==> src/rtl/cfa_tap_window_h.sv <==
// Streams 5-tap horizontal windows (m2,m1,c,p1,p2) centred on each pixel of a CFA line.
// Edge padding mirrors about the edge pixel; define CFA_EDGE_REPLICATE_EN to replicate it instead.
module cfa_tap_window_h #(
  parameter int pixelBitWidth = 12,
  parameter int LINE_WIDTH    = 640,
  parameter int COL_W         = 10
) (
  input  logic                     clk,
  input  logic                     rst,
  input  logic                     in_valid,
  output logic                     in_ready,
  input  logic [pixelBitWidth-1:0] in_pixel,
  output logic                     out_valid,
  input  logic                     out_ready,
  output logic [pixelBitWidth-1:0] m2,
  output logic [pixelBitWidth-1:0] m1,
  output logic [pixelBitWidth-1:0] c,
  output logic [pixelBitWidth-1:0] p1,
  output logic [pixelBitWidth-1:0] p2,
  output logic [COL_W-1:0]         out_col,
  output logic                     out_eol
);

  localparam logic [COL_W-1:0] LAST_COL   = COL_W'(LINE_WIDTH - 1);
  localparam logic [COL_W-1:0] PENULT_COL = COL_W'(LINE_WIDTH - 2);

  typedef logic [pixelBitWidth-1:0] pix_t;
  typedef enum logic [1:0] {S_FILL, S_RUN, S_FLUSH1, S_FLUSH2} state_t;

  state_t           r_state;
  logic [COL_W-1:0] r_col;
  pix_t             r_hist [4];
  pix_t             r_m2, r_m1, r_c, r_p1, r_p2;
  logic             r_out_valid;
  logic [COL_W-1:0] r_out_col;
  logic             r_out_eol;

  logic w_slot_free;
  logic w_in_acc;
  logic w_out_xfer;
  pix_t w_run_m2, w_run_m1, w_fl1_p2, w_fl2_p1, w_fl2_p2;

  assign w_slot_free = !r_out_valid || out_ready;
  assign w_in_acc    = in_valid && in_ready;
  assign w_out_xfer  = r_out_valid && out_ready;

  always_comb begin
    in_ready = 1'b0;
    case (r_state)
      S_FILL:  in_ready = 1'b1;
      S_RUN:   in_ready = w_slot_free;
      default: in_ready = 1'b0;
    endcase
  end

  // r_hist[0] holds column k-1 while column k is on the input.
`ifdef CFA_EDGE_REPLICATE_EN
  assign w_run_m2 = (r_col == COL_W'(2)) ? r_hist[1] :
                    (r_col == COL_W'(3)) ? r_hist[2] : r_hist[3];
  assign w_run_m1 = (r_col == COL_W'(2)) ? r_hist[1] : r_hist[2];
  assign w_fl1_p2 = r_hist[0];
  assign w_fl2_p1 = r_hist[0];
  assign w_fl2_p2 = r_hist[0];
`else
  assign w_run_m2 = (r_col == COL_W'(2)) ? in_pixel :
                    (r_col == COL_W'(3)) ? r_hist[1] : r_hist[3];
  assign w_run_m1 = (r_col == COL_W'(2)) ? r_hist[0] : r_hist[2];
  assign w_fl1_p2 = r_hist[1];
  assign w_fl2_p1 = r_hist[1];
  assign w_fl2_p2 = r_hist[2];
`endif

  genvar gi;
  generate
    for (gi = 0; gi < 4; gi++) begin : g_hist
      if (gi == 0) begin : g_head
        always_ff @(posedge clk or negedge rst) begin
          if (!rst)          r_hist[gi] <= '0;
          else if (w_in_acc) r_hist[gi] <= in_pixel;
        end
      end else begin : g_tail
        always_ff @(posedge clk or negedge rst) begin
          if (!rst)          r_hist[gi] <= '0;
          else if (w_in_acc) r_hist[gi] <= r_hist[gi-1];
        end
      end
    end
  endgenerate

  always_ff @(posedge clk or negedge rst) begin
    if (!rst) begin
      r_state     <= S_FILL;
      r_col       <= '0;
      r_m2        <= '0;
      r_m1        <= '0;
      r_c         <= '0;
      r_p1        <= '0;
      r_p2        <= '0;
      r_out_valid <= 1'b0;
      r_out_col   <= '0;
      r_out_eol   <= 1'b0;
    end else begin
      // A drained slot empties unless a new window is loaded below.
      if (w_out_xfer) r_out_valid <= 1'b0;
      case (r_state)
        S_FILL: begin
          if (w_in_acc) begin
            r_col <= r_col + COL_W'(1);
            if (r_col == COL_W'(1)) r_state <= S_RUN;
          end
        end
        S_RUN: begin
          if (w_in_acc) begin
            r_m2        <= w_run_m2;
            r_m1        <= w_run_m1;
            r_c         <= r_hist[1];
            r_p1        <= r_hist[0];
            r_p2        <= in_pixel;
            r_out_valid <= 1'b1;
            r_out_col   <= r_col - COL_W'(2);
            r_out_eol   <= 1'b0;
            if (r_col == LAST_COL) begin
              r_col   <= '0;
              r_state <= S_FLUSH1;
            end else begin
              r_col <= r_col + COL_W'(1);
            end
          end
        end
        S_FLUSH1: begin
          if (w_slot_free) begin
            r_m2        <= r_hist[3];
            r_m1        <= r_hist[2];
            r_c         <= r_hist[1];
            r_p1        <= r_hist[0];
            r_p2        <= w_fl1_p2;
            r_out_valid <= 1'b1;
            r_out_col   <= PENULT_COL;
            r_out_eol   <= 1'b0;
            r_state     <= S_FLUSH2;
          end
        end
        S_FLUSH2: begin
          if (w_slot_free) begin
            r_m2        <= r_hist[2];
            r_m1        <= r_hist[1];
            r_c         <= r_hist[0];
            r_p1        <= w_fl2_p1;
            r_p2        <= w_fl2_p2;
            r_out_valid <= 1'b1;
            r_out_col   <= LAST_COL;
            r_out_eol   <= 1'b1;
            r_state     <= S_FILL;
          end
        end
        default: r_state <= S_FILL;
      endcase
    end
  end

  assign out_valid = r_out_valid;
  assign m2        = r_m2;
  assign m1        = r_m1;
  assign c         = r_c;
  assign p1        = r_p1;
  assign p2        = r_p2;
  assign out_col   = r_out_col;
  assign out_eol   = r_out_eol;

endmodule

==> config.mk <==
export PLATFORM = ihp-sg13g2
export DESIGN_NAME = cfa_tap_window_h
export DESIGN_NICKNAME = d
export VERILOG_FILES = /design/src/rtl/cfa_tap_window_h.sv
export SDC_FILE = /design/constraint.sdc
export NUM_CORES = 1
export LEC_CHECK = 0
export BUFFER_PORTS_ARGS = -buffer_cell sg13g2_buf_4
export CORE_MARGIN = 20
export CORE_UTILIZATION = 40
export DETAILED_ROUTE_END_ITERATION = 10
export PLACE_DENSITY = 0.58
export SETUP_SLACK_MARGIN = 0.02
export SYNTH_ARGS = -nofsm -noshare
export SYNTH_HDL_FRONTEND = slang
export SYNTH_SLANG_ARGS = --single-unit
==> constraint.sdc <==
create_clock -name clk -period 1.2 [get_ports clk]
set_clock_uncertainty 0.1 [all_clocks]
set_input_delay 0.12 -clock clk [delete_from_list [all_inputs] [get_ports clk]]
set_output_delay 0.12 -clock clk [all_outputs]
set_load 0.01 [all_outputs]
After elaboration in Yosys (flattened, before gate mapping)
Cells that the tools add are included.
Storage, ports and cells
  ROM bits: 0
  flip-flop bits (word level): 132
  word-level logic and storage cells: 81
  latch bits: 0
  output and inout port bits: 73
  memories kept: 0
  memory bits (writable): 0
  bits of input ports: 16
Cells by class
  multiplexer cells: 41
  add/subtract/negate cells: 2
  shifts and indexed selects: 0
  reductions and logical operators: 11
  multiply operators: 0
  div/mod/pow operators: 0
  $lt $le $gt $ge: 0
  bitwise gates (word level): 0
  equality and inequality tests: 13
Operator list (number)
  case mux 12 bit (3 select lines): 5
  two-way mux 12 bit: 12
  two-way mux 10 bit: 6
  case mux 10 bit (3 select lines): 1
  == test 10 x 2 -> 1 bit (second input constant): 2
  case mux 10 bit (2 select lines): 1
  two-way mux 2 bit: 6
  != test 2 bit (second input constant): 6
  adder 10 x 1 -> 10 bit (second input constant): 1
  == test 10 x 1 -> 1 bit (second input constant): 1
  == test 10 bit (second input constant): 1
  subtractor 10 x 2 -> 10 bit (second input constant): 1
  case mux 2 bit (4 select lines): 1
  two-way mux 1 bit: 6
  AND reduction 6 bit: 1
  == test 2 bit (second input constant): 2
  case mux 1 bit (2 select lines): 2
  AND reduction 4 bit: 1
  case mux 1 bit (3 select lines): 1
  AND reduction 3 bit: 1
  nonzero test 3 bit: 1
  == test 2 x 1 -> 1 bit (second input constant): 1
  logical AND 1 bit: 2
  logical NOT 2 bit: 1
  other kinds (4): 4

Depth between registers and ports, before layout
Gate-level depths: netlist (run 1).
  word-level depth: 6
  gate-level depth with buffers: 8

Worst setup path before layout (run 1)
OpenSTA, ideal clock, no wires.
  kind: reg-to-reg
  start point: register r_col[3]
  end point: register r_m1[0], in the netlist m1[0]
  library setup time: 0.128 ns
  period minus slack after synthesis: 1.255 ns
  data arrival time: 1.027 ns
  stages on the path, launching flop included: 8
  path slack: -0.055 ns
  cells stage by stage: dfrbpq_1 > buf_16 > nor4_2 > nand4_1 > buf_2 > buf_4 > mux2_1 > a22oi_1
Between the ends
  longest elaborated chain between the ends: 4
Ends and longest elaborated chain
  start: declaration: RTL line 31  | logic [COL_W-1:0] r_col;
  start signal: assignment: RTL line 108  | r_col <= r_col + COL_W'(1);
  start signal: assignment: RTL line 126  | r_col <= r_col + COL_W'(1);
  == test 10 x 2 -> 1 bit: RTL line 67  | assign w_run_m1 = (r_col == COL_W'(2)) ? r_hist[0] : r_hist[2];
  two-way mux 12 bit: RTL line 67
  two-way mux 12 bit: RTL line 113  | if (w_in_acc) begin
  case mux 12 bit (3 select lines): RTL line 105  | case (r_state)
  end signal: assignment: RTL line 115  | r_m1 <= w_run_m1;
  end signal: assignment: RTL line 133  | r_m1 <= r_hist[2];
  end signal: assignment: RTL line 146  | r_m1 <= r_hist[1];
  end: declaration: RTL line 33  | pix_t r_m2, r_m1, r_c, r_p1, r_p2;
Every way passes these cells. The select of a mux whose other input is x is not followed.
A chain may end at the register's enable or synchronous reset.

Worst setup path after layout (run 1)
  start point: register r_state[1]
  end point: output in_ready
Between the ends
  longest elaborated chain between the ends: 2
  elaborated cells on any way between the ends: 3
  those cells by class: eq/ne: 1; mux: 1; reduce/logical: 1
Ends and longest elaborated chain
  start: declaration: RTL line 30  | state_t r_state;
  start signal: assignment: RTL line 92  | r_state <= S_FILL;
  start signal: assignment: RTL line 109  | if (r_col == COL_W'(1)) r_state <= S_RUN;
  start signal: assignment: RTL line 124  | r_state <= S_FLUSH1;
  == test 2 x 1 -> 1 bit or logical NOT 2 bit (tied branches): RTL line 49  | case (r_state)
  case mux 1 bit (2 select lines) *: RTL line 49
  end: declaration: RTL line 11  | output logic in_ready,
Every way passes the cells marked *; elsewhere a longest branch is shown, timed or not.

==> results of run 1 <==
==> worst paths after layout <==
path                           endpoint  slack, ns  cells after the start
setup reg to reg                  m1[7]      -0.01                      6
setup / recovery               in_ready      -0.02                      6
hold / removal                out_valid       0.03                      4
hold reg to reg              out_col[7]       0.18                      2
min in group asynchronous  w_fl1_p2[11]       0.26                      2
max in group asynchronous         p2[8]       0.32                      4
==> final cells by class <==
class                      instances  area share
sequential                       132       0.394
clock inverter                     4     0.00132
multi-input combinational        473       0.305
inverter                          49      0.0166
timing repair buffer             261       0.192
clock buffer                      49      0.0915
==> critical path: cells and delay by family, from the launching register on <==
kind	cells	cell delay (ns)
flops	1	0.21
simple gates	1	0.09
buf+inv	5	0.34
==> repair_timing <==
item | 4_1_cts | 5_1_grt
hold endpoints to repair | 39 | 0
hold buffers | 14 | 0
endpoints found under the setup margin | 48 | 71
setup buffers | 11 | 9
pin swaps | 11 | 10
resized for setup | 24 | 32
==> cell families (layout without fill, tap and decap cells) <==
group	Yosys count	count (layout)	share of synthesized area
multiplexers	69	69	0.101
flip-flops	132	132	0.518
buffers and inverters	123	363	0.0834
XOR/XNOR	13	13	0.0151
AO/OA/AOI/OAI	179	179	0.136
AND/OR/NAND/NOR	212	212	0.147
==> placed cells by master (no fill, tap or decap), types with 14 or more instances in the layout <==
| master | instances |
|---|---|
| buf_16 | 17 |
| mux2_1 | 67 |
| a21oi_1 | 54 |
| buf_1 | 84 |
| dlygate4sd3_1 | 14 |
| o21ai_1 | 95 |
| nand3_1 | 22 |
| buf_4 | 99 |
| buf_2 | 45 |
| buf_8 | 51 |
| nand2_1 | 86 |
| inv_1 | 52 |
| dfrbpq_1 | 128 |
| nor2_1 | 27 |
| a22oi_1 | 17 |
| nand2b_1 | 23 |
==> report_power, final <==
group | internal, uW | switching, uW | total, uW
sequential | 6330 | 241 | 6580
clock | 3960 | 1620 | 5570
combinational | 641 | 697 | 1340
total | 10900 | 2560 | 13500
==> flip-flops by register name (all words and copies together), names as in the netlist <==
signal,flops
r_hist,24
c,12
m1,12
m2,12
p1,12
p2,12
w_fl1_p2,12
w_fl2_p2,12
out_col,10
r_col,10
r_state,2
out_eol,1
out_valid,1
==> metal layers <==
metal | routed length [um] | up-vias | GRT usage
Metal3 | 13000 | 123 | 0.135
Metal4 | 887 | 0 | 0.00178
Metal1 | - | 3038 | -
Metal2 | 14200 | 2687 | 0.190
Metal5 | 0 | - | 0
==> through the flow <==
step                      area (um^2)  power (uW)  setup WS, ns  std cells  TNS (ns)
final                           16400       13500       -0.0244        968   -0.0330
after CTS                       16200       13500       -0.0253        959   -0.0793
after global placement          14300        7800       -0.0592        882    -0.497
after detailed placement        14300        7830       -0.0932        882     -1.42
after global routing            16400       14000       -0.0826        968     -1.05
after floorplan                 12500        7590       -0.0112        728   -0.0893
==> results.yml, run 1 <==
run_status:
  status: "complete, but fails checks"
  violations: "max-fanout violations, negative setup slack"
worst_hold_path:
  min_path_type: "input port to flop"
  hp-start: "out_ready"
clock_tree:
  clock_path_buffers: 3
  cts_buffers: 49
  cts_htree_levels: 5
  cts_sinks: 132
  clkTransAtPathRegs_ns: 0.03
  cts-root-buf: "buf_8"
  clkLatencyLatePin_ns: 0.37
  cts_tree: "built"
critical_path:
  critPathMaxFanout: 4
  critPathMaxStageDelay_ns: 0.21
  start_kind: "flop"
  cp.arrival_ns: 1.00
  cp_common_cell: "buf_8"
  reg2reg_from: "r_col[2]"
  critical_path.cell_chain: "buf_8 -> inv_4 -> buf_8 -> buf_8 -> and2_2 -> buf_8"
  endpoint_kind: "output port"
  critical_path.startpoint: "r_state[1]"
  cp_slowest_cell: "dfrbpq_2"
  cp_data_required_time_ns: 0.98
  path_class: "flop to output port"
place:
  place.gp.congestion: 0.531
  port_buffers: 88
  hpwl_um: 21400
grt:
  grt_first_pass_wirelength_um: 43400
  track_usage: 0.0803
  grt_antenna_before_repair: 0
  grt_pass1_vias: 6215
  grt.overflow.total: 0
  grt_max_degree: 17
finish:
  final_util: 0.536
  regArea_um2: 6470
  antenna_cells: 0
  drive_gt1_frac: 0.237
  finalNetCount: 982
  area_delta_synth_final_pct: 31.6
  multiInputGateArea_um2: 5010
  fillers: 1673
timing:
  fin_crit_ns: 1.22
  drv_slew: 0
  fin_crit_sh: 1.02
  rsz0062_at_grt: "true"
  setup_viol: 3
  whs_ns: 0.0331
  tightest_slew_ns: 0.241
  worst_slack_ns: -0.0244
  drv_fanout: 1
  relSlewSlack: 0.904
  final_hold_viol_count: 0
  fmax_mhz: 817
power:
  peakVddDrop_v: 0.00706
  p_per_area_nw_per_um2: 821
  p_leak_uw: 1.02
synthesis:
  synth_top_area_share: 0.518
  ys.flop_type: "dfrbpq_1"
  yosysTopAreaCell: "dfrbpq_1"
  synth.most_common_cell: "dfrbpq_1"
  synthCells: 728
  synthTopCellsByArea: "dfrbpq_1, mux2_1, o21ai_1"
  synth_cell_types: 30
  synth_warnings: 1
  ys_ff_latch: 132
  synth_seq_area_share: 0.518
  synth.avg_cell_area_um2: 17.2
  syn_area_um2: 12500
  synth_commonest_cells: "dfrbpq_1, o21ai_1, nand2_1, mux2_1, a21oi_1"
  synth.net_count: 744
run:
  drv_cap: 0
detailed_routing:
  dr.pass1.iters: 4
  first_iter_violations: 280
  ant_nets: 0
  viasPerCell: 6.04
  drc: 0
  vias: 5848
  wl_per_cell_um: 29.1
  totalWireLength_um: 28100
die:
  placementRows: 46
  initial_utilization: 0.408
  die-area_um2: 47000
  io_pins: 89
  die_w_um: 217
  die_y_um: 217
  tap_cells: 0
  core_area_um2: 30600
Note: power is estimated with default switching activity, not from simulation.
==> inputs of run 2 (changes only) <==
--- a/config.mk
+++ b/config.mk
@@ -6,10 +6,12 @@
 export NUM_CORES = 1
 export LEC_CHECK = 0
 export BUFFER_PORTS_ARGS = -buffer_cell sg13g2_buf_4
+export CELL_PAD_IN_SITES_DETAIL_PLACEMENT = 1
+export CELL_PAD_IN_SITES_GLOBAL_PLACEMENT = 2
 export CORE_MARGIN = 20
-export CORE_UTILIZATION = 40
+export CORE_UTILIZATION = 36
 export DETAILED_ROUTE_END_ITERATION = 10
-export PLACE_DENSITY = 0.58
+export PLACE_DENSITY = 0.75
 export SETUP_SLACK_MARGIN = 0.02
 export SYNTH_ARGS = -nofsm -noshare
 export SYNTH_HDL_FRONTEND = slang
==> run 2 against run 1 <==
Against the previous run: the flow still finishes with violations (max-fanout violations, negative setup slack); total power increased by 0.99%; register-to-register slack got worse by 0.03 ns; fmax decreased by 0.94%; design area increased by 0.93%; critical path type is now flop to flop; via count increased by 1.6%; cell count decreased by 0.83%; wire length increased by 9.6%.
==> results.yml, run 2 (synthesized netlist as in run 1, its figures left out) <==
grt:
  track_usage: 0.0806
  grt.overflow.total: 0
  grt_max_degree: 17
  grt_pass1_vias: 6422
  grt_first_pass_wirelength_um: 47100
  grt_antenna_before_repair: 0
critical_path:
  endpoint_kind: "flop"
  path_class: "flop to flop"
  reg2reg_from: "r_col[9]"
  reg2reg_setup_slack_ns: -0.04
  critical_path.startpoint: "r_col[9]"
  cp_data_required_time_ns: 1.33
  cp.arrival_ns: 1.37
  cp_slowest_cell: "nor4_2"
  worst-path-buf-inv: 2
  start_kind: "flop"
  critical_path.cell_chain: "nor4_2 -> nand4_1 -> buf_2 -> buf_8 -> mux2_1 -> a22oi_1"
  critPathMaxStageDelay_ns: 0.20
  r2r_end: "m1[4]"
  cp_num_cells: 6
  endpoint: "m1[4]"
  r2r_cells: 6
  cp_top_family: "simple AND/OR/NAND/NOR gates"
  critPathMaxFanout: 7
clock_tree:
  cts_buffers: 49
  cts_htree_levels: 5
  cts-root-buf: "buf_8"
  clkTransAtPathRegs_ns: 0.02
  cts_sinks: 132
  cts_tree: "built"
  clkLatencyLatePin_ns: 0.37
  clock_path_buffers: 3
die:
  die_y_um: 226
  core_area_um2: 33700
  die_w_um: 226
  placementRows: 48
  io_pins: 89
  tap_cells: 0
  die-area_um2: 51200
  initial_utilization: 0.371
run_status:
  status: "complete, but fails checks"
  violations: "max-fanout violations, negative setup slack"
place:
  place.gp.congestion: 0.516
  dp_cells: 877
  dpl_cell_area_um2: 14400
  port_buffers: 88
  hpwl_um: 23400
power:
  p_per_area_nw_per_um2: 821
  p_total_uw: 13600
  p_leak_uw: 1.12
  peakVddDrop_v: 0.0110
detailed_routing:
  first_iter_violations: 279
  metal2_length_um: 16100
  totalWireLength_um: 30800
  drc: 0
  ant_nets: 0
  metal3_length_um: 14100
  dr.pass1.iters: 4
  vias: 5941
  wl_per_cell_um: 32.1
  viasPerCell: 6.19
  wl_metal4_um: 657
finish:
  antenna_cells: 0
  instances_no_fill: 960
  largest_register: "r_hist"
  finalNetCount: 974
  area_delta_synth_final_pct: 32.8
  drive_gt1_frac: 0.239
  multiInputGateArea_um2: 5020
  fillers: 2211
  largest_reg_flops: 24
  stdcell_area_um2: 16600
  final_common_cell: "dfrbpq_1"
  regArea_um2: 6480
  final_cell_mix: "dfrbpq_1, buf_4, o21ai_1, nand2_1, buf_1"
worst_hold_path:
  min_path_type: "input port to flop"
  hold_depth: 5
timing:
  relSlewSlack: 0.898
  setup_viol: 16
  fin_crit_sh: 1.03
  worst_slack_ns: -0.0360
  fin_crit_ns: 1.24
  tightest_slew_ns: 0.257
  final_hold_viol_count: 0
  fmax_mhz: 809
  rsz0062_at_grt: "true"
  drv_slew: 0
  drv_fanout: 1
run:
  drv_cap: 0
==> run 2: layer usage <==
metal / track usage / part of all wire
Metal2: 0.193 / 0.52
Metal4: 0.00223 / 0.021
Metal3: 0.134 / 0.46
Metal5: 0 / 0
==> run 2: through the flow <==
step | utilization | setup slack [ns] | TNS [ns] | hold WS [ns]
after global placement | 0.426 | -0.0204 | -0.0689 | 0.173
after CTS | 0.482 | -0.0475 | -0.255 | 0.0283
final | 0.492 | -0.0360 | -0.220 | 0.153
after detailed placement | 0.426 | -0.0487 | -0.646 | 0.178
after floorplan | - | -0.0112 | -0.0893 | 0.117
after global routing | 0.492 | -0.125 | -2.35 | 0.146
==> run 2: tightest hold or removal path, stage by stage <==
cell and delay (ns):
buf_4 0.06, nor2b_1 0.08, or2_1 0.13, buf_8 0.11
a22oi_1 0.08
==> run 2: timing repair <==
item	in CTS	in global routing
endpoints found under the hold margin	36	1
setup endpoints to repair	57	87
resized for setup	22	40
pin swaps	7	11
hold buffers	14	1
setup buffers	5	11
==> run 2: worst min-delay path by stage <==
| stage | start | to | slack, ns |
|---|---|---|---|
| global placement | r_hist[46] | r_hist[46] | 0.17 |
| detailed placement | r_hist[46] | r_hist[46] | 0.18 |
| CTS | out_ready | out_valid | 0.03 |
| finish | out_ready | m1[7] | 0.15 |
| global route | out_ready | m1[7] | 0.15 |
| floorplan | rst | c[0] | 0.12 |
==> run 2: final cells by class <==
| class | instances | share of cell area |
|---|---|---|
| Multi-Input combinational cell | 473 | 0.303 |
| Timing Repair Buffer | 253 | 0.199 |
| Clock buffer | 49 | 0.0907 |
| Inverter | 49 | 0.0162 |
| Sequential cell | 132 | 0.390 |
| Clock inverter | 4 | 0.00131 |
==> run 2: report_power, final <==
| group | internal (uW) | total [uW] | switching, uW |
|---|---|---|---|
| clock | 3960 | 5640 | 1680 |
| combinational | 662 | 1390 | 730 |
| sequential | 6340 | 6590 | 252 |
==> inputs of run 3 (changes only) <==
==> constraint.sdc (replaced) <==
create_clock -name clk -period 1.1 [get_ports clk]
set_clock_uncertainty 0.1 [all_clocks]
set_input_delay 0.11 -clock clk [delete_from_list [all_inputs] [get_ports clk]]
set_output_delay 0.11 -clock clk [all_outputs]
set_load 0.01 [all_outputs]
==> run 3 against run 2 <==
Against the previous run: global-route usage up 0.33 points; non-clock buffer count grew 24; wire length increased by 8.3%; count of clock-buffer cells in the layout up 1; the run ends with negative hold slack, max-fanout violations, negative setup slack unresolved; worst setup slack lost 0.17 ns; sequential share of layout area is 3.7 points lower; via count increased by 3.6%.
==> results.yml, run 3 (synthesized netlist as in run 1, its figures left out) <==
clock_tree:
  cts-root-buf: "buf_8"
  clkTransAtPathRegs_ns: 0.03
  cts_tree: "built"
  cts_sinks: 132
  clock_path_buffers: 3
  cts_htree_levels: 5
  cts_hold_buf: 14
  clkLatencyLatePin_ns: 0.38
  cts_buffers: 49
finish:
  area_delta_synth_final_pct: 46.8
  multiInputGateArea_um2: 5180
  largest_register: "r_hist"
  fillers: 2075
  final_common_cell: "dfrbpq_1"
  antenna_cells: 0
  largest_reg_flops: 24
  final_cell_mix: "dfrbpq_1, buf_4, o21ai_1, mux2_1, buf_1"
  finalNetCount: 998
  drive_gt1_frac: 0.312
  regArea_um2: 6480
  stdcell_area_um2: 18300
place:
  hpwl_um: 23800
  preCtsSetupSlack_ns: -0.406
  port_buffers: 88
  place.gp.congestion: 0.514
  dpl_cell_area_um2: 14600
grt:
  grt_first_pass_wirelength_um: 48800
  grt.overflow.total: 0
  grt_antenna_before_repair: 0
  grt_pass1_vias: 6561
  track_usage: 0.0838
  grt_max_degree: 17
worst_hold_path:
  min_path_type: "input port to flop"
detailed_routing:
  metal3_length_um: 14700
  wl_per_cell_um: 33.9
  dr.pass1.iters: 4
  ant_nets: 0
  vias: 6155
  viasPerCell: 6.25
  first_iter_violations: 311
  metal2_length_um: 18000
  drc: 0
  totalWireLength_um: 33400
  wl_metal4_um: 676
timing:
  final_hold_viol_count: 1
  drv_fanout: 1
  relSlewSlack: 0.898
  tightest_slew_ns: 0.255
  fmax_mhz: 766
  setup_viol: 115
  worst_slack_ns: -0.205
  whs_ns: -0.0398
  finalSetupTns_ns: -8.96
  drv_slew: 0
  fin_crit_sh: 1.19
  fin_crit_ns: 1.30
  rsz0062_at_grt: "true"
critical_path:
  start_kind: "flop"
  critical_path.cell_chain: "nor4_2 -> nand4_1 -> buf_4 -> buf_8 -> mux2_1 -> a22oi_1"
  critPathMaxStageDelay_ns: 0.22
  cp.arrival_ns: 1.45
  cp_data_required_time_ns: 1.25
  cp_slowest_cell: "nor4_2"
  endpoint_kind: "flop"
  path_class: "flop to flop"
  cp_top_family: "simple AND/OR/NAND/NOR gates"
  worst-path-buf-inv: 2
  critPathMaxFanout: 7
power:
  p_total_uw: 15100
  p_leak_uw: 1.06
  p_per_area_nw_per_um2: 822
  peakVddDrop_v: 0.0205
die:
  io_pins: 89
  tap_cells: 0
  placementRows: 48
  die_w_um: 226
  die_y_um: 226
  core_area_um2: 33700
  initial_utilization: 0.371
  die-area_um2: 51200
run_status:
  violations: "negative hold slack, max-fanout violations, negative setup slack"
  status: "complete, but fails checks"
run:
  drv_cap: 0
[run 3: cell types whose count changed in the layout (fill, tap and decap cells not counted), moves of 2 or more]
cell / change
buf_16: +34
nand2_1: -31
nand2_2: +31
buf_1: -12
buf_8: +10
buf_4: -6
nor2_1: -3
nor2_2: +3
nor2b_1: -3
nor2b_2: +3
a21oi_1: -2
a21oi_2: +2
nor4_1: -2
nor4_2: +2
[run 3: worst register-to-register path: cells and delay by family (launching register included)]
kind | cells | stage delay (ns)
simple gates | 2 | 0.43
buf+inv | 2 | 0.24
flops | 1 | 0.18
mux | 1 | 0.14
compound gates | 1 | 0.09
[run 3: what timing repair did]
item	CTS	global route
pin swaps	49	22
setup endpoints to repair	118	130
setup buffers	23	17
endpoints found under the hold margin	38	1
cloned	0	0
gates resized for setup	120	78
[run 3: routing by layer]
metal / global-route usage / part of all wire / up-vias
Metal1: - / - / 3083
Metal2: 0.204 / 0.54 / 2951
Metal3: 0.137 / 0.44 / 119
Metal4: 0.000685 / 0.020 / 2
Metal5: 0 / 0.000060 / -
[run 3: cell type report]
cell class / instances / area share
sequential: 132 / 0.353
timing repair buffer: 277 / 0.266
multi-input combinational: 473 / 0.283
inverter: 49 / 0.0146
clock buffer: 50 / 0.0824
clock inverter: 4 / 0.00119
[run 3: final timing paths]
kind,slack [ns],cells past startpoint,endpoint,start
max,-0.20,6,m1[2],r_col[2]
min,-0.04,4,out_valid,in_valid
max reg2reg,-0.20,6,m1[2],r_col[2]
min reg2reg,0.18,2,r_hist[46],r_hist[46]
max in group asynchronous,0.22,4,c[3],rst
min in group asynchronous,0.25,2,r_state[1],rst
[run 3: power breakdown]
part / internal [uW] / switching, uW / total, uW
clock: 4330 / 1890 / 6220
sequential: 6910 / 270 / 7180
combinational: 803 / 873 / 1680
[run 3: stage by stage]
step / cells / utilization
floorplan: 728 / -
global placement: 888 / 0.434
detailed placement: 890 / 0.434
CTS: 977 / 0.520
global route: 985 / 0.544
finish: 985 / 0.544
